### src/rtl/fir_serial_ctrl_pkg.sv
// fir_serial_ctrl shared definitions
// FSM states, default sizing and counter width helper
package fir_serial_ctrl_pkg;

  localparam int DEF_ORDER      = 7;
  localparam int DEF_COEFF_NUM  = DEF_ORDER + 1;
  localparam int DEF_DIN_BITS   = 16;
  localparam int DEF_COEFF_BITS = 16;
  localparam int DEF_DOUT_BITS  = 40;
  localparam int DEF_ADDR_BITS  = 3;

  typedef enum logic [1:0] {
    S_IDLE = 2'd0,
    S_FIRE = 2'd1,
    S_RUN  = 2'd2
  } state_e;

  // RUN counter must hold ORDER
  function automatic int cnt_bits(input int order);
    return (order < 1) ? 1 : $clog2(order + 1);
  endfunction

endpackage

### src/rtl/fir_serial_ctrl_if.sv
// fir_serial_ctrl bus bundle
// sample/result handshakes, config, status and engine side
interface fir_serial_ctrl_if
  import fir_serial_ctrl_pkg::*;
#(
  parameter int DIN_BITS   = DEF_DIN_BITS,
  parameter int COEFF_BITS = DEF_COEFF_BITS,
  parameter int DOUT_BITS  = DEF_DOUT_BITS,
  parameter int ADDR_BITS  = DEF_ADDR_BITS,
  parameter int COEFF_NUM  = DEF_COEFF_NUM
) ();

  logic                            en;
  logic [DIN_BITS-1:0]             din;
  logic                            din_valid;
  logic                            din_ready;
  logic [DOUT_BITS-1:0]            dout;
  logic                            dout_valid;
  logic                            dout_ready;
  logic                            cfg_wr;
  logic [ADDR_BITS-1:0]            cfg_addr;
  logic [COEFF_BITS-1:0]           cfg_wdata;
  logic                            cfg_commit;
  logic                            commit_pending;
  logic                            sts_clr;
  logic                            overrun;
  logic                            fir_clken;
  logic [DIN_BITS-1:0]             fir_data_in;
  logic [COEFF_NUM*COEFF_BITS-1:0] fir_k;
  logic [DOUT_BITS-1:0]            fir_data_out;
  logic                            fir_valid;

  modport slave (
    input  en, din, din_valid, dout_ready,
    input  cfg_wr, cfg_addr, cfg_wdata,
    input  cfg_commit, sts_clr,
    input  fir_data_out, fir_valid,
    output din_ready, dout, dout_valid,
    output commit_pending, overrun,
    output fir_clken, fir_data_in, fir_k
  );

  modport master (
    output en, din, din_valid, dout_ready,
    output cfg_wr, cfg_addr, cfg_wdata,
    output cfg_commit, sts_clr,
    output fir_data_out, fir_valid,
    input  din_ready, dout, dout_valid,
    input  commit_pending, overrun,
    input  fir_clken, fir_data_in, fir_k
  );

endinterface

### src/rtl/fir_serial_ctrl_coeff_bank.sv
// fir_coeff_bank: shadow/active coefficient store
// swap copies pre-write shadow into active
module fir_coeff_bank #(
  parameter int COEFF_NUM  = 8,
  parameter int COEFF_BITS = 16,
  parameter int ADDR_BITS  = 3
) (
  input  logic                            clk,
  input  logic                            reset,
  input  logic                            wr_i,
  input  logic [ADDR_BITS-1:0]            addr_i,
  input  logic [COEFF_BITS-1:0]           wdata_i,
  input  logic                            swap_i,
  output logic [COEFF_NUM*COEFF_BITS-1:0] k_o
);

  logic [COEFF_BITS-1:0] shd_q [COEFF_NUM];
  logic [COEFF_BITS-1:0] shd_d [COEFF_NUM];
  logic [COEFF_BITS-1:0] act_q [COEFF_NUM];
  logic [COEFF_BITS-1:0] act_d [COEFF_NUM];

  // out-of-range addresses match no entry
  always_comb begin
    shd_d = shd_q;
    act_d = act_q;
    if (swap_i) act_d = shd_q;
    for (int i = 0; i < COEFF_NUM; i++) begin
      if (wr_i && (int'(addr_i) == i)) shd_d[i] = wdata_i;
    end
  end

  // bank registers
  always_ff @(posedge clk or negedge reset) begin
    if (!reset) begin
      shd_q <= '{default: '0};
      act_q <= '{default: '0};
    end else begin
      shd_q <= shd_d;
      act_q <= act_d;
    end
  end

  // flatten active bank, k0 in LSBs
  always_comb begin
    k_o = '0;
    for (int i = 0; i < COEFF_NUM; i++) begin
      k_o[i*COEFF_BITS +: COEFF_BITS] = act_q[i];
    end
  end

endmodule

### src/rtl/fir_serial_ctrl.sv
// fir_serial_ctrl: sequencer for a serial FIR engine
// sample handshake, clken FSM, result path, status
module fir_serial_ctrl
  import fir_serial_ctrl_pkg::*;
#(
  parameter int ORDER      = DEF_ORDER,
  parameter int COEFF_NUM  = DEF_COEFF_NUM,
  parameter int DIN_BITS   = DEF_DIN_BITS,
  parameter int COEFF_BITS = DEF_COEFF_BITS,
  parameter int DOUT_BITS  = DEF_DOUT_BITS,
  parameter int ADDR_BITS  = DEF_ADDR_BITS
) (
  input logic              clk,
  input logic              reset,
  fir_serial_ctrl_if.slave bus
);

  localparam int CW = cnt_bits(ORDER);

  state_e               state_q, state_d;
  logic [CW-1:0]        cnt_q, cnt_d;
  logic [DIN_BITS-1:0]  din_q;
  logic                 pend_q, pend_d;
  logic                 primed_q, primed_d;
  logic                 dv_q, dv_d;
  logic                 ovr_q, ovr_d;
  logic [DOUT_BITS-1:0] dout_q, dout_d;
  logic                 ready;
  logic                 accept;
  logic                 swap;
  logic                 load;

  assign ready  = reset & bus.en & (state_q == S_IDLE);
  assign accept = ready & bus.din_valid;
  assign swap   = accept & (pend_q | bus.cfg_commit);
  assign load   = bus.fir_valid & primed_q;

  // state and RUN counter registers
  always_ff @(posedge clk or negedge reset) begin
    if (!reset) begin
      state_q <= S_IDLE;
      cnt_q   <= '0;
    end else begin
      state_q <= state_d;
      cnt_q   <= cnt_d;
    end
  end

  // IDLE -> FIRE (1 cycle) -> RUN (ORDER+1 cycles)
  always_comb begin
    state_d = state_q;
    cnt_d   = cnt_q;
    unique case (state_q)
      S_IDLE: if (accept) state_d = S_FIRE;
      S_FIRE: begin
        state_d = S_RUN;
        cnt_d   = CW'(ORDER);
      end
      S_RUN: begin
        if (cnt_q == '0) state_d = S_IDLE;
        else cnt_d = cnt_q - CW'(1);
      end
      default: state_d = S_IDLE;
    endcase
  end

  // commit pending and result path next state
  always_comb begin
    pend_d   = pend_q;
    primed_d = primed_q;
    dv_d     = dv_q;
    dout_d   = dout_q;
    ovr_d    = ovr_q;
    if (swap) pend_d = 1'b0;
    else if (bus.cfg_commit) pend_d = 1'b1;
    if (bus.fir_valid && !primed_q) primed_d = 1'b1;
    if (load) begin
      dout_d = bus.fir_data_out;
      dv_d   = 1'b1;
    end else if (bus.dout_ready) begin
      dv_d   = 1'b0;
    end
    if (bus.sts_clr) ovr_d = 1'b0;
    if (load && dv_q && !bus.dout_ready) ovr_d = 1'b1;
  end

  // sample latch, commit and result registers
  always_ff @(posedge clk or negedge reset) begin
    if (!reset) begin
      din_q    <= '0;
      pend_q   <= 1'b0;
      primed_q <= 1'b0;
      dv_q     <= 1'b0;
      dout_q   <= '0;
      ovr_q    <= 1'b0;
    end else begin
      if (accept) din_q <= bus.din;
      pend_q   <= pend_d;
      primed_q <= primed_d;
      dv_q     <= dv_d;
      dout_q   <= dout_d;
      ovr_q    <= ovr_d;
    end
  end

  fir_coeff_bank #(
    .COEFF_NUM  (COEFF_NUM),
    .COEFF_BITS (COEFF_BITS),
    .ADDR_BITS  (ADDR_BITS)
  ) u_bank (
    .clk     (clk),
    .reset   (reset),
    .wr_i    (bus.cfg_wr),
    .addr_i  (bus.cfg_addr),
    .wdata_i (bus.cfg_wdata),
    .swap_i  (swap),
    .k_o     (bus.fir_k)
  );

  assign bus.din_ready      = ready;
  assign bus.fir_clken      = (state_q == S_FIRE);
  assign bus.fir_data_in    = din_q;
  assign bus.commit_pending = pend_q;
  assign bus.dout           = dout_q;
  assign bus.dout_valid     = dv_q;
  assign bus.overrun        = ovr_q;

endmodule

### src/flat_wrapper.sv
// flat-port wrapper written by rule: the top's interface ports become plain ports
module fir_serial_ctrl_flat import fir_serial_ctrl_pkg::*;
#(
  parameter int ORDER      = DEF_ORDER,
  parameter int COEFF_NUM  = DEF_COEFF_NUM,
  parameter int DIN_BITS   = DEF_DIN_BITS,
  parameter int COEFF_BITS = DEF_COEFF_BITS,
  parameter int DOUT_BITS  = DEF_DOUT_BITS,
  parameter int ADDR_BITS  = DEF_ADDR_BITS
)
  (clk, reset, bus_en, bus_din, bus_din_valid, bus_dout_ready, bus_cfg_wr, bus_cfg_addr, bus_cfg_wdata, bus_cfg_commit, bus_sts_clr, bus_fir_data_out, bus_fir_valid, bus_din_ready, bus_dout, bus_dout_valid, bus_commit_pending, bus_overrun, bus_fir_clken, bus_fir_data_in, bus_fir_k);
  fir_serial_ctrl_if #(.DIN_BITS(DIN_BITS), .COEFF_BITS(COEFF_BITS), .DOUT_BITS(DOUT_BITS), .ADDR_BITS(ADDR_BITS), .COEFF_NUM(COEFF_NUM)) bus_i ();
  input logic clk;
  input logic reset;
  input wire logic [$bits(bus_i.en)-1:0] bus_en;
  input wire logic [$bits(bus_i.din)-1:0] bus_din;
  input wire logic [$bits(bus_i.din_valid)-1:0] bus_din_valid;
  input wire logic [$bits(bus_i.dout_ready)-1:0] bus_dout_ready;
  input wire logic [$bits(bus_i.cfg_wr)-1:0] bus_cfg_wr;
  input wire logic [$bits(bus_i.cfg_addr)-1:0] bus_cfg_addr;
  input wire logic [$bits(bus_i.cfg_wdata)-1:0] bus_cfg_wdata;
  input wire logic [$bits(bus_i.cfg_commit)-1:0] bus_cfg_commit;
  input wire logic [$bits(bus_i.sts_clr)-1:0] bus_sts_clr;
  input wire logic [$bits(bus_i.fir_data_out)-1:0] bus_fir_data_out;
  input wire logic [$bits(bus_i.fir_valid)-1:0] bus_fir_valid;
  output wire logic [$bits(bus_i.din_ready)-1:0] bus_din_ready;
  output wire logic [$bits(bus_i.dout)-1:0] bus_dout;
  output wire logic [$bits(bus_i.dout_valid)-1:0] bus_dout_valid;
  output wire logic [$bits(bus_i.commit_pending)-1:0] bus_commit_pending;
  output wire logic [$bits(bus_i.overrun)-1:0] bus_overrun;
  output wire logic [$bits(bus_i.fir_clken)-1:0] bus_fir_clken;
  output wire logic [$bits(bus_i.fir_data_in)-1:0] bus_fir_data_in;
  output wire logic [$bits(bus_i.fir_k)-1:0] bus_fir_k;
  assign bus_i.en = bus_en;
  assign bus_i.din = bus_din;
  assign bus_i.din_valid = bus_din_valid;
  assign bus_i.dout_ready = bus_dout_ready;
  assign bus_i.cfg_wr = bus_cfg_wr;
  assign bus_i.cfg_addr = bus_cfg_addr;
  assign bus_i.cfg_wdata = bus_cfg_wdata;
  assign bus_i.cfg_commit = bus_cfg_commit;
  assign bus_i.sts_clr = bus_sts_clr;
  assign bus_i.fir_data_out = bus_fir_data_out;
  assign bus_i.fir_valid = bus_fir_valid;
  assign bus_din_ready = bus_i.din_ready;
  assign bus_dout = bus_i.dout;
  assign bus_dout_valid = bus_i.dout_valid;
  assign bus_commit_pending = bus_i.commit_pending;
  assign bus_overrun = bus_i.overrun;
  assign bus_fir_clken = bus_i.fir_clken;
  assign bus_fir_data_in = bus_i.fir_data_in;
  assign bus_fir_k = bus_i.fir_k;
  fir_serial_ctrl #(.ORDER(ORDER), .COEFF_NUM(COEFF_NUM), .DIN_BITS(DIN_BITS), .COEFF_BITS(COEFF_BITS), .DOUT_BITS(DOUT_BITS), .ADDR_BITS(ADDR_BITS)) u_core (.clk(clk), .reset(reset), .bus(bus_i));
endmodule
### config.mk
export PLATFORM = ihp-sg13g2
export DESIGN_NAME = fir_serial_ctrl_flat
export DESIGN_NICKNAME = d
export VERILOG_FILES = /design/src/rtl/fir_serial_ctrl_pkg.sv /design/src/rtl/fir_serial_ctrl_if.sv /design/src/rtl/fir_serial_ctrl_coeff_bank.sv /design/src/rtl/fir_serial_ctrl.sv /design/src/flat_wrapper.sv
export SDC_FILE = /design/constraint.sdc
export NUM_CORES = 1
export LEC_CHECK = 0
export BUFFER_PORTS_ARGS = -buffer_cell sg13g2_buf_2
export CORE_MARGIN = 22
export CORE_UTILIZATION = 53
export DETAILED_ROUTE_END_ITERATION = 16
export PLACE_DENSITY = 0.8
export SLEW_MARGIN = 10
export SYNTH_ARGS = -nofsm -noshare
export SYNTH_HDL_FRONTEND = slang
export SYNTH_SLANG_ARGS = --single-unit
### constraint.sdc
create_clock -name clk -period 2.7 [get_ports clk]
set_input_delay 0.27 -clock clk [delete_from_list [all_inputs] [get_ports clk]]
set_output_delay 0.27 -clock clk [all_outputs]
set_load 0.05 [all_outputs]
### ihp-sg13g2_excerpts/config.mk
# Some lines of ihp-sg13g2/config.mk
# A value set with ?= is a default, which the design's own settings replace.
export DONT_USE_CELLS += \
sg13g2_lgcp_1 \
sg13g2_sighold \
sg13g2_slgcp_1 \
sg13g2_dfrbp_2
export MIN_ROUTING_LAYER    ?= Metal2
export MAX_ROUTING_LAYER    ?= Metal5
### ihp-sg13g2_excerpts/tech.lef
# Some lines of ihp-sg13g2/lef/sg13g2_tech.lef
LAYER Metal2
  TYPE ROUTING ;
  DIRECTION VERTICAL ;
  PITCH 0.48 ;
  WIDTH 0.20 ;
END Metal2
LAYER Metal3
  TYPE ROUTING ;
  DIRECTION HORIZONTAL ;
  PITCH 0.42 ;
  WIDTH 0.20 ;
END Metal3
LAYER Metal4
  TYPE ROUTING ;
  DIRECTION VERTICAL ;
  PITCH 0.48 ;
  WIDTH 0.20 ;
END Metal4
LAYER Metal5
  TYPE ROUTING ;
  DIRECTION HORIZONTAL ;
  PITCH 0.42 ;
  WIDTH 0.20 ;
END Metal5
# Some lines of ihp-sg13g2/lef/sg13g2_stdcell.lef
SITE CoreSite
  CLASS CORE ;
  SIZE 0.48 BY 3.78 ;
END CoreSite
### ihp-sg13g2_excerpts/setRC.tcl
# Some lines of ihp-sg13g2/setRC.tcl
# Resistance in kohm and capacitance in pF, per um of wire. Final timing uses extracted values instead.
set_layer_rc -layer Metal2 -resistance 2.53519E-03 -capacitance 1.69121E-04
set_layer_rc -layer Metal3 -resistance 1.54329E-03 -capacitance 1.82832E-04
set_layer_rc -layer Metal4 -resistance 6.31424E-04 -capacitance 1.66454E-04
set_layer_rc -layer Metal5 -resistance 6.84051E-04 -capacitance 8.57431E-05
set_wire_rc -signal -resistance 2.07259E-03 -capacitance 1.73072E-04
set_wire_rc -clock -resistance 2.48603E-03 -capacitance 1.44812E-04
### ihp-sg13g2_excerpts/cells.lib
/* Excerpt of the cell library that the flow read, with its values unchanged. It holds, for a
   selection of cell families, the type with the most total area after synthesis of run 1. It also
   covers part of the worst setup path after synthesis of run 1. Delay tables are given for some
   arcs of that path. Other cells, attributes and tables are omitted. */
/* ihp-sg13g2/lib/sg13g2_stdcell_typ_1p20V_25C.lib */
library (sg13g2_stdcell_typ_1p20V_25C) {
  delay_model : table_lookup;
  capacitive_load_unit (1,pf);
  leakage_power_unit : "1pW";
  time_unit : "1ns";
  voltage_unit : "1V";
  input_threshold_pct_fall : 50;
  input_threshold_pct_rise : 50;
  nom_temperature : 25;
  nom_voltage : 1.2;
  output_threshold_pct_fall : 50;
  output_threshold_pct_rise : 50;
  slew_lower_threshold_pct_fall : 20;
  slew_lower_threshold_pct_rise : 20;
  slew_upper_threshold_pct_fall : 80;
  slew_upper_threshold_pct_rise : 80;
  operating_conditions (sg13g2_stdcell_typ_1p20V_25C) {
    process : 1;
    temperature : 25;
    voltage : 1.2;
  }
  lu_table_template (TIMING_DELAY_7x7ds1) {
    variable_1 : input_net_transition;
    variable_2 : total_output_net_capacitance;
  }
  cell (sg13g2_buf_16) {
    area : 45.36;
    cell_leakage_power : 1385.39;
    pin (X) {
      direction : "output";
      function : "A";
    }
    pin (A) {
      direction : "input";
      capacitance : 0.0170499;
    }
  }
  cell (sg13g2_buf_4) {
    area : 14.5152;
    pin (X) {
      direction : "output";
      function : "A";
      timing () {
        related_pin : "A";
        timing_sense : positive_unate;
        timing_type : combinational;
        cell_fall (TIMING_DELAY_7x7ds1) {
          index_1 ("0.0186, 0.0966, 0.174, 0.3294, 0.6408, 1.263, 2.5074");
          index_2 ("0.001, 0.0936, 0.156, 0.2592, 0.432, 0.72, 1.2");
          values ( \
            "0.0624446, 0.126646, 0.162059, 0.219971, 0.3164, 0.47678, 0.744084", \
            "0.0998451, 0.165055, 0.200625, 0.258456, 0.354944, 0.515315, 0.782426", \
            "0.124525, 0.191821, 0.227359, 0.285247, 0.381483, 0.541902, 0.809068", \
            "0.159644, 0.231784, 0.267445, 0.325087, 0.421314, 0.581694, 0.848629", \
            "0.206049, 0.287523, 0.324136, 0.381138, 0.476863, 0.636349, 0.903047", \
            "0.260422, 0.356317, 0.393672, 0.451581, 0.546171, 0.704788, 0.970741", \
            "0.316414, 0.433542, 0.476436, 0.536923, 0.632485, 0.792146, 1.05667" \
          );
        }
      }
    }
    pin (A) {
      direction : "input";
      capacitance : 0.00370215;
    }
  }
  cell (sg13g2_dfrbpq_1) {
    area : 48.9888;
    cell_leakage_power : 510.516;
    pin (Q) {
      direction : "output";
      function : "IQ";
    }
    pin (CLK) {
      direction : "input";
      capacitance : 0.00276968;
    }
    pin (D) {
      direction : "input";
      capacitance : 0.00141962;
    }
    pin (RESET_B) {
      direction : "input";
      capacitance : 0.00508666;
    }
    ff (IQ,IQN) {
      clear : "RESET_B'";
      clocked_on : "CLK";
      next_state : "D";
    }
  }
  cell (sg13g2_mux2_1) {
    area : 18.144;
    cell_leakage_power : 246.339;
    pin (X) {
      direction : "output";
      function : "(!S*A0)+(S*A1)";
    }
    pin (A0) {
      direction : "input";
      capacitance : 0.00278055;
    }
    pin (A1) {
      direction : "input";
      capacitance : 0.00288461;
    }
    pin (S) {
      direction : "input";
      capacitance : 0.00505031;
    }
  }
  cell (sg13g2_o21ai_1) {
    area : 9.072;
    cell_leakage_power : 126.64;
    pin (Y) {
      direction : "output";
      function : "!((A1+A2)*B1)";
    }
    pin (A1) {
      direction : "input";
      capacitance : 0.00337155;
    }
    pin (A2) {
      direction : "input";
      capacitance : 0.0033406;
    }
    pin (B1) {
      direction : "input";
      capacitance : 0.00320963;
    }
  }
  cell (sg13g2_or2_2) {
    area : 10.8864;
    pin (X) {
      direction : "output";
      function : "(A+B)";
      timing () {
        related_pin : "B";
        timing_sense : positive_unate;
        timing_type : combinational;
        cell_rise (TIMING_DELAY_7x7ds1) {
          index_1 ("0.0186, 0.0966, 0.174, 0.3294, 0.6408, 1.263, 2.5074");
          index_2 ("0.001, 0.0468, 0.078, 0.1296, 0.216, 0.36, 0.6");
          values ( \
            "0.0626715, 0.1338, 0.177295, 0.24904, 0.368722, 0.567835, 0.899412", \
            "0.102294, 0.174421, 0.217997, 0.289539, 0.409291, 0.608758, 0.940426", \
            "0.128469, 0.202712, 0.246251, 0.317728, 0.437265, 0.636586, 0.968487", \
            "0.166148, 0.244875, 0.288163, 0.35927, 0.478811, 0.677432, 1.00973", \
            "0.21982, 0.308226, 0.351085, 0.421953, 0.540317, 0.738432, 1.06952", \
            "0.290498, 0.394394, 0.438214, 0.50821, 0.628203, 0.825415, 1.15604", \
            "0.379081, 0.509252, 0.558452, 0.630701, 0.748118, 0.945898, 1.27516" \
          );
        }
      }
    }
    pin (A) {
      direction : "input";
      capacitance : 0.00245609;
    }
    pin (B) {
      direction : "input";
      capacitance : 0.00228363;
    }
  }
}
==> Use of the excerpt's cells after synthesis of run 1 <==
{ "synth_cell_usage": {"columns": ["cell_type", "n", "total_area_um2"], "rows": [
  ["dfrbpq_1", 321, 15725.4],
  ["mux2_1", 312, 5660.9],
  ["buf_16", 14, 635.0],
  ["buf_4", 10, 145.2],
  ["o21ai_1", 6, 54.4],
  ["or2_2", 1, 10.9],
  ["other types (19)", 67, 602.3],
  ["total", 731, 22834.2]
]} }

==> Cell delays on the worst setup path before layout of run 1 <==
Ideal clock, no wire load.
{ "synth_launch": {"path_type": "register -> register", "launch_clock_arrival_ns": 0.0000} }
{ "synth_path_arcs": {"columns": ["cell_type", "pins", "edge_in_out", "input_slew_ns", "fanout", "output_load_pF", "arc_delay_ns", "out_arrival_ns"], "rows": [
  ["dfrbpq_1", "CLK->Q", "rise->rise", 0.0000, 2, 0.0523, 0.2929, 0.2929],
  ["or2_2", "B->X", "rise->rise", 0.2191, 2, 0.0057, 0.1471, 0.4400],
  ["nand4_1", "D->Y", "rise->fall", 0.0348, 1, 0.0036, 0.1086, 0.5486],
  ["buf_4", "A->X", "fall->fall", 0.0800, 2, 0.0335, 0.1147, 0.6634],
  ["buf_16", "A->X", "fall->fall", 0.0417, 10, 0.1676, 0.1039, 0.7673],
  ["buf_16", "A->X", "fall->fall", 0.0474, 10, 0.0500, 0.0856, 0.8528],
  ["mux2_1", "S->X", "fall->rise", 0.0262, 1, 0.0014, 0.1201, 0.9729]
]} }
{ "synth_capture": {"t_arrival_ns": 0.9729, "t_required_ns": 2.5792, "slack_ns": 1.6063} }

==> impl_metrics.tcl, run 1 <==
set metrics [dict create \
    clock_sinks 321 \
    num_rows 54 \
    first_iter_violations 336 \
    cts-resized-gates 0 \
    drc 0 \
    cpMaxStageDelayCell "buf_1" \
    cpMostUsedCell "buf_1" \
    synth_top_cell_by_area "dfrbpq_1" \
    syn_inst 731 \
    synth_area_mm2 0.0228 \
    power_density_mw_per_mm2 628 \
    synth_seq_area_share 0.689 \
    max_slew.worst_pin.slew_ns 0.570 \
    insertion_delay_ns 0.31 \
    netlist_top_cells_area "dfrbpq_1, mux2_1, buf_16" \
    postCtsSetupBuffers 0 \
    fanout_violations 0 \
    synth_top_area_share 0.689 \
    nFillCells 1775 \
    yosysWarnings 1 \
    die_y_um 252 \
    routed.top_layer "Metal4" \
    cts_root_buf "buf_8" \
    drv_slew 0 \
    synthDistinctLibCells 25 \
    coreArea_mm2 0.0423 \
    arrival_ns 1.68 \
    min_period_ns 1.48 \
    dp_hpwl_mm 33.1 \
    io_buffers 272 \
    antenna_found_initial 0 \
    cpLargestDelayFamily "buffers and inverters" \
    rsz0062_at_grt "false" \
    wl_per_cell_um 39.2 \
    grt_remaining_overflow 0 \
    grt_usage 0.0892 \
    numCtsBuffers 50 \
    routabilityCongestion 0.555 \
    syn2layout_area_growth_pct 20.1 \
    slew_headroom 0.773 \
    clk_pin_slew_ns 0.03 \
    tns_ns 0 \
    ir_drop_v 0.00507 \
    first_pass_iters 4 \
    start_util 0.539 \
    status "finished clean" \
    taps 0 \
    vias 6895 \
    ant_nets 0 \
    wl_mm 43.5 \
    cp-start-kind "flip-flop" \
    fin_crit_sh 0.550 \
    diodes 0 \
    yosys_register_bits 321 \
    syn_avg_cell_area_um2 31.2 \
    io_pins 273 \
    slowest_delay_ns 0.26 \
    wl_metal3_mm 21.6 \
    max_freq_ghz 0.674 \
    final_cells 1110 \
    cts_hold_buf 0 \
    nets 1187 \
    cts_buffer_depth 3 \
    finClkSkew_ns 0.0107 \
    path_class "flip-flop to flip-flop" \
    cap_violations 0 \
    grt_pass1_vias 7775 \
    grt_max_degree 9 \
    p_leak_uw 1.19 \
    hold_violations 0 \
    final-setup-viol-count 0 \
    hp-class "primary input to flip-flop" \
    cts_max_level 3 \
    crit_chain "nor2_2 > nand4_1 > buf_4 > buf_1 > buf_1 > buf_1 > mux2_1" \
    cp-end-kind "flip-flop" \
    dieArea_mm2 0.0633 \
    grt_first_pass_wirelength_mm 63.2 \
    yosys_most_used_dff "dfrbpq_1" \
    die_w_um 252 \
    cp.required_ns 2.89 \
    cts_tree "done" \
    drive_above_1_share 0.303 \
    wl_metal4_um 451 \
    crit_path_max_fanout 8 \
    dpl.cell_count 1051 \
    syn_nets 815 \
    timing.critical_path.buf_inv 4 \
    wl_metal2_mm 21.5 \
    avgViaCountPerCell 6.21 \
]
## cells by family after synthesis
family                 count (synthesis)  synth area share
buffers and inverters                 60            0.0481
AO/OA/AOI/OAI                          8           0.00326
AND/OR/NAND/NOR                       30            0.0121
flip-flops                           321             0.689
multiplexers                         312             0.248
## stage by stage
stage / hold slack (ns) / util / power, uW / worst slack [ns] / cell area (um2)
floorplan: 0.285 / - / 11700 / 1.61 / 22800
global placement: 0.288 / 0.590 / 13000 / 0.988 / 25000
detailed placement: 0.280 / 0.590 / 13100 / 0.964 / 25000
CTS: 0.117 / 0.648 / 17300 / 1.20 / 27400
global route: 0.111 / 0.648 / 17700 / 1.09 / 27400
finish: 0.139 / 0.648 / 17200 / 1.22 / 27400
## sequential cells by signal, indices dropped and copies added (netlist names)
| name | count |
|---|---|
| u_core.u_bank.k_o | 128 |
| u_core.u_bank.shd_q | 128 |
| u_core.bus.dout | 40 |
| u_core.bus.fir_data_in | 16 |
| u_core.cnt_q | 3 |
| u_core.state_q | 2 |
| u_core.bus.commit_pending | 1 |
| u_core.bus.dout_valid | 1 |
| u_core.bus.overrun | 1 |
| u_core.primed_q | 1 |
## synthesized netlist by cell type (4+ instances only)
cell type / instances
buf_1: 17
buf_16: 14
buf_2: 10
buf_4: 10
dfrbpq_1: 321
inv_1: 6
mux2_1: 312
nand2_1: 5
nand2b_1: 4
nand3_1: 5
o21ai_1: 6
## final timing paths
kind | startpoint | end | slack [ns] | cells past startpoint
max in group asynchronous | reset | u_core.u_bank.k_o[50] | 1.26 | 6
max | u_core.state_q[0] | u_core.u_bank.k_o[44] | 1.22 | 7
min in group asynchronous | reset | u_core.u_bank.k_o[39] | 0.39 | 2
max reg2reg | u_core.state_q[0] | u_core.u_bank.k_o[44] | 1.22 | 7
min reg2reg | u_core.bus.overrun | u_core.bus.overrun | 0.29 | 2
min | bus_fir_valid | u_core.primed_q | 0.14 | 2
## routing by layer
layer   vias up  GRT usage
Metal2     3261      0.205
Metal3       53      0.155
Metal5        -          0
Metal4        0    0.00217
Metal1     3581          -
## power by group
group,total [uW],internal [uW],switching (uW)
combinational,3920,1380,2540
clock,4240,2870,1370
sequential,9060,8450,606
## layout by cell type (no fill, tap or decap)
| master | n |
|---|---|
| dfrbpq_1 | 321 |
| mux2_1 | 312 |
| buf_2 | 273 |
| buf_1 | 100 |
| buf_16 | 49 |
| buf_8 | 9 |
| inv_1 | 7 |
| o21ai_1 | 6 |
| nand2_1 | 5 |
| nand3_1 | 5 |
| nand2b_1 | 4 |
| nor3_1 | 3 |
| and2_1 | 2 |
| nor2_1 | 2 |
| nand4_1 | 2 |
| and2_2 | 1 |
| nor2_2 | 1 |
| nor2b_2 | 1 |
| and3_1 | 1 |
| or2_2 | 1 |
| nor2b_1 | 1 |
| a21oi_1 | 1 |
| or2_1 | 1 |
| a22oi_1 | 1 |
| buf_4 | 1 |
## cell type report
type | count | area (um2) | share of cell area
Multi-Input combinational cell | 350 | 6010 | 0.219
Timing Repair Buffer | 374 | 3220 | 0.117
Sequential cell | 321 | 15700 | 0.573
Inverter | 6 | 32.7 | 0.00119
Clock buffer | 58 | 2430 | 0.0888
Clock inverter | 1 | 5.44 | 0.000198
## worst register-to-register path: cells and delay by family (launching register included)
| kind | cells | stage delay, ns |
|---|---|---|
| DFF | 1 | 0.24 |
| muxes | 1 | 0.22 |
| and+or+nand+nor | 2 | 0.15 |
| buffers and inverters | 4 | 0.76 |
(Power assumes the default switching activity.)
==> inputs of run 2 (changes only) <==
- CORE_UTILIZATION: 53 -> 49
- PLACE_DENSITY: 0.8 -> 0.78
- clock period: 2.7 -> 1.3 ns (I/O delays scaled with it)
==> run 2 against run 1 <==
  * Routed wire length grew 7.6%
  * Via count grew 5.7%
  * Global-route usage grew 0.068 points
  * Critical path type unchanged
  * Clock skew shrank 0.0010 ns
  * Critical path depth shrank 1
  * Count of clock-buffer cells in the layout is the same
  * Cell count grew 5.8%
  * Sequential cell count is the same
  * Register-to-register slack lost 1.1 ns
  * Maximum frequency grew 26%
  * Combinational power grew 110%
==> impl_metrics.tcl, run 2 (synthesis gave the netlist of run 1 again) <==
set metrics [dict create \
    status "finished clean" \
    wl_mm 46.8 \
    grt_pass1_vias 8227 \
    cts_tree "done" \
    timing.critical_path.buf_inv 3 \
    grt_max_degree 9 \
    coreArea_mm2 0.0456 \
    min_period_ns 1.18 \
    ant_nets 0 \
    vias 7288 \
    cpMaxStageDelayCell "nand4_1" \
    diodes 0 \
    start_util 0.501 \
    cp-start-kind "flip-flop" \
    wl_per_cell_um 39.9 \
    rsz0062_at_grt "false" \
    cpLargestDelayFamily "buffers and inverters" \
    crit_chain "nor2_2 > nand4_1 > buf_4 > buf_2 > buf_8 > mux2_1" \
    clk_pin_slew_ns 0.03 \
    wl_metal2_mm 23.8 \
    clock_sinks 321 \
    io_pins 273 \
    crit_path_max_fanout 8 \
    num_rows 56 \
    die_y_um 260 \
    first_iter_violations 301 \
    final_cell_mix "dfrbpq_1, mux2_1, buf_2" \
    grt_usage 0.0899 \
    power_density_mw_per_mm2 1250 \
    timing.hold.ws_ns 0.0299 \
    cts-resized-gates 0 \
    cp-end-kind "flip-flop" \
    drv_slew 0 \
    io_buffers 272 \
    finClkSkew_ns 0.00965 \
    dp_hpwl_mm 33.7 \
    arrival_ns 1.37 \
    fanout_violations 0 \
    power.share.switching 0.263 \
    fin_crit_sh 0.907 \
    crit_start "u_core.state_q[0]" \
    p_leak_uw 1.35 \
    drc 0 \
    wl_metal4_um 255 \
    clkPwrFrac 0.247 \
    antenna_found_initial 0 \
    max_freq_ghz 0.848 \
    final-setup-viol-count 0 \
    netSwitchingPower_uw 9470 \
    cp.required_ns 1.49 \
    total_power_uw 36000 \
    grt-busiest-layer "Metal2" \
    p_int_uw 26500 \
    cts_buffer_depth 3 \
    path_class "flip-flop to flip-flop" \
    grt_use_metal2 0.211 \
    max_slew.worst_pin.slew_ns 0.379 \
    routabilityCongestion 0.628 \
    nets 1251 \
    timing.rr.start "u_core.state_q[0]" \
    tns_ns 0 \
    insertion_delay_ns 0.32 \
    cts_hold_buf 49 \
    final_common_cell "dfrbpq_1" \
    r2r_cells 6 \
    cts_root_buf "buf_8" \
    ir_drop_v 0.0131 \
    die_w_um 260 \
    r2r_setup_slack_ns 0.12 \
    hold_violations 0 \
    first_pass_iters 4 \
    cap_violations 0 \
    wl_metal3_mm 22.8 \
    cp.depth 6 \
    pwr-share-comb 0.231 \
    slowest_delay_ns 0.23 \
    postCtsSetupBuffers 0 \
    cp-endpoint "u_core.u_bank.k_o[7]" \
    avgViaCountPerCell 6.21 \
    crit-reg2reg-capture "u_core.u_bank.k_o[7]" \
    syn2layout_area_growth_pct 25.7 \
    numCtsBuffers 50 \
    seqPwrFrac 0.522 \
    taps 0 \
    slew_headroom 0.849 \
    grtUsagemetal3 0.154 \
    dieArea_mm2 0.0675 \
    nFillCells 1928 \
    multi_input_area_mm2 0.00601 \
    cts_max_level 3 \
    final-seq-area_mm2 0.0157 \
    hp-class "primary input to flip-flop" \
    drive_above_1_share 0.316 \
    grt_remaining_overflow 0 \
    grt_util_metal4 0 \
    grt_first_pass_wirelength_mm 68.6 \
]
-- run 2: cell types whose count changed in the layout (fill, tap and decap cells not counted) --
| cell | before | now |
|---|---|---|
| buf_4 | 1 | 8 |
| buf_1 | 100 | 77 |
| buf_8 | 9 | 23 |
| buf_2 | 273 | 286 |
| buf_16 | 49 | 50 |
| dlygate4sd3_1 | 0 | 52 |
-- run 2: worst reg2reg max path: cells and delay by family (launching register included) --
family	cells	stage delay, ns
simple gates	2	0.33
mux	1	0.14
buf+inv	3	0.39
flops	1	0.21
-- run 2: layout make-up --
type                    count  area share
inverters                   6     0.00114
clock inverters             1    0.000190
flip-flops and latches    321       0.548
multi-input cells         350       0.209
repair buffers            438       0.157
clock buffers              58      0.0848
-- run 2: power groups by stage --
stage / logic (uW) / registers (uW) / clock network [uW]
after CTS: 8390 / 18800 / 8910
after detailed placement: 8300 / 18900 / 0
after global routing: 8730 / 19100 / 9280
after global placement: 8160 / 18900 / 0
after floorplan: 2070 / 22200 / 0
final: 8320 / 18800 / 8870
-- run 2: stage by stage --
stage	instances	area [um2]	utilization	worst slack, ns
after CTS	1171	28700	0.628	0.120
after global placement	1063	25400	0.557	0.109
after global routing	1174	28700	0.629	0.0756
after detailed placement	1063	25400	0.557	0.0706
final	1174	28700	0.629	0.121
after floorplan	731	22800	-	0.206
-- run 2: worst min path at each step --
| stage | slack (ns) | cells past startpoint | startpoint | end |
|---|---|---|---|---|
| floorplan | 0.23 | 0 | reset | u_core.bus.commit_pending |
| global placement | 0.28 | 2 | u_core.bus.overrun | u_core.bus.overrun |
| detailed placement | 0.30 | 1 | u_core.primed_q | u_core.primed_q |
| CTS | 0.0005 | 2 | bus_din[7] | u_core.bus.fir_data_in[7] |
| global route | 0.004 | 2 | bus_fir_data_out[1] | u_core.bus.dout[1] |
| finish | 0.03 | 2 | bus_fir_data_out[3] | u_core.bus.dout[3] |
-- run 2: metal layers --
layer,share of wire,vias up
Metal1,-,3721
Metal2,0.51,3517
Metal3,0.49,50
Metal4,0.0054,0
Metal5,0,-
==> inputs of run 3 (changes only) <==
- CELL_PAD_IN_SITES_DETAIL_PLACEMENT: not set -> 0
- CELL_PAD_IN_SITES_GLOBAL_PLACEMENT: not set -> 1
- CORE_UTILIZATION: 49 -> 42
- PLACE_DENSITY: 0.78 -> not set
- PLACE_DENSITY_LB_ADDON: not set -> 0.1
==> run 3 against run 2 <==
  * Setup slack lost 0.0032 ns
  * Power shrank 0.40%
  * Routed wire length shrank 2.8%
  * Non-clock buffer count grew 10
  * Core utilization shrank 9.3 points
  * Cell area grew 0.27%
  * Global-route usage shrank 1.3 points
  * Largest power group unchanged
==> impl_metrics.tcl, run 3 (synthesis gave the netlist of run 1 again) <==
set metrics [dict create \
    final-seq-area_mm2 0.0157 \
    max_slew.worst_pin.slew_ns 0.415 \
    routabilityCongestion 0.552 \
    antenna_found_initial 0 \
    coreArea_mm2 0.0537 \
    power_density_mw_per_mm2 1250 \
    dp_hpwl_mm 34.2 \
    drc 0 \
    cp-start-kind "flip-flop" \
    drv_slew 0 \
    wl_per_cell_um 38.5 \
    taps 0 \
    slew_headroom 0.835 \
    cap_violations 0 \
    syn2layout_area_growth_pct 26.0 \
    finClkSkew_ns 0.00743 \
    final-setup-viol-count 0 \
    final_common_cell "dfrbpq_1" \
    wl_mm 45.6 \
    cts_tree "done" \
    min_period_ns 1.18 \
    insertion_delay_ns 0.32 \
    fin_crit_sh 0.909 \
    grt_first_pass_wirelength_mm 66.3 \
    io_buffers 272 \
    rsz0062_at_grt "false" \
    slowest_delay_ns 0.17 \
    cpMostUsedCell "buf_4" \
    vias 6957 \
    total_power_uw 35900 \
    status "finished clean" \
    clock_sinks 321 \
    detailedPlace.worstSlack_ns -0.264 \
    fanout_violations 0 \
    grt_remaining_overflow 0 \
    diodes 0 \
    num_rows 61 \
    cts_root_buf "buf_8" \
    final_cell_mix "dfrbpq_1, mux2_1, buf_2" \
    ir_drop_v 0.0198 \
    die_y_um 277 \
    io_pins 273 \
    cp.required_ns 1.49 \
    nFillCells 2708 \
    grt_usage 0.0770 \
    numCtsBuffers 50 \
    path_class "flip-flop to flip-flop" \
    dieArea_mm2 0.0768 \
    avgViaCountPerCell 5.88 \
    grt_pass1_vias 8122 \
    first_iter_violations 228 \
    tns_ns 0 \
    start_util 0.425 \
    p_leak_uw 1.82 \
    hold_violations 0 \
    cpMaxStageDelayCell "dfrbpq_1" \
    setup_ws_ns 0.118 \
    cts_buffer_depth 3 \
    ant_nets 0 \
    drive_above_1_share 0.321 \
    grt_max_degree 9 \
    final_area_mm2 0.0288 \
    hp-class "primary input to flip-flop" \
    max_freq_ghz 0.846 \
    arrival_ns 1.38 \
    clk_pin_slew_ns 0.03 \
    first_pass_iters 4 \
    die_w_um 277 \
    crit_chain "or2_2 > nand4_1 > buf_4 > buf_8 > buf_4 > buf_8 > buf_4 > mux2_1" \
    crit_path_max_fanout 8 \
    nets 1261 \
    multi_input_area_mm2 0.00601 \
    cts_max_level 3 \
    cp-end-kind "flip-flop" \
    dpl_cell_area_mm2 0.0254 \
]
[run 3: worst max-delay path, delay by kind of cell, from the launching register on]
family / cells / cell delay [ns]
simple gates: 2 / 0.19
buf+inv: 5 / 0.52
mux: 1 / 0.17
flops: 1 / 0.17
[run 3: cell type report]
| cell class | count | share of cell area |
|---|---|---|
| clock buffers | 58 | 0.0846 |
| multi-input cells | 350 | 0.209 |
| inverters | 6 | 0.00113 |
| clock inverters | 1 | 0.000189 |
| repair buffers | 448 | 0.159 |
| flip-flops and latches | 321 | 0.546 |
[run 3: what timing repair did]
item                       in CTS  in global routing
setup buffers                   1                  0
setup endpoints to repair       8                  7
pin swaps                       1                  0
hold endpoints to repair       57                  2
resized for setup               1                  1
hold buffers                   57                  2
[run 3: metal layers]
metal	track usage	up-vias	wire, um
Metal4	0	0	62
Metal2	0.178	3203	23200
Metal3	0.134	14	22200
Metal5	0	-	0
Metal1	-	3740	-
[run 3: worst paths after layout]
path,from,to,slack (ns),cells past startpoint
max,u_core.bus.commit_pending,u_core.u_bank.k_o[64],0.12,8
min,bus_din_valid,u_core.state_q[0],0.04,3
max reg2reg,u_core.bus.commit_pending,u_core.u_bank.k_o[64],0.12,8
min reg2reg,u_core.bus.overrun,u_core.bus.overrun,0.29,2
max in group asynchronous,reset,u_core.u_bank.shd_q[113],0.46,5
min in group asynchronous,reset,u_core.u_bank.shd_q[5],0.18,2
[run 3: stage by stage]
| stage | instances | hold WS (ns) | utilization |
|---|---|---|---|
| finish | 1184 | 0.0416 | 0.536 |
| detailed placement | 1065 | 0.285 | 0.472 |
| CTS | 1182 | 0.000870 | 0.535 |
| global placement | 1064 | 0.283 | 0.472 |
| floorplan | 731 | 0.227 | - |
| global route | 1184 | 0.0192 | 0.536 |
[run 3: where the power goes]
part	switching [uW]	internal, uW
clock network	2900	5950
logic	5230	3020
registers	1200	17600
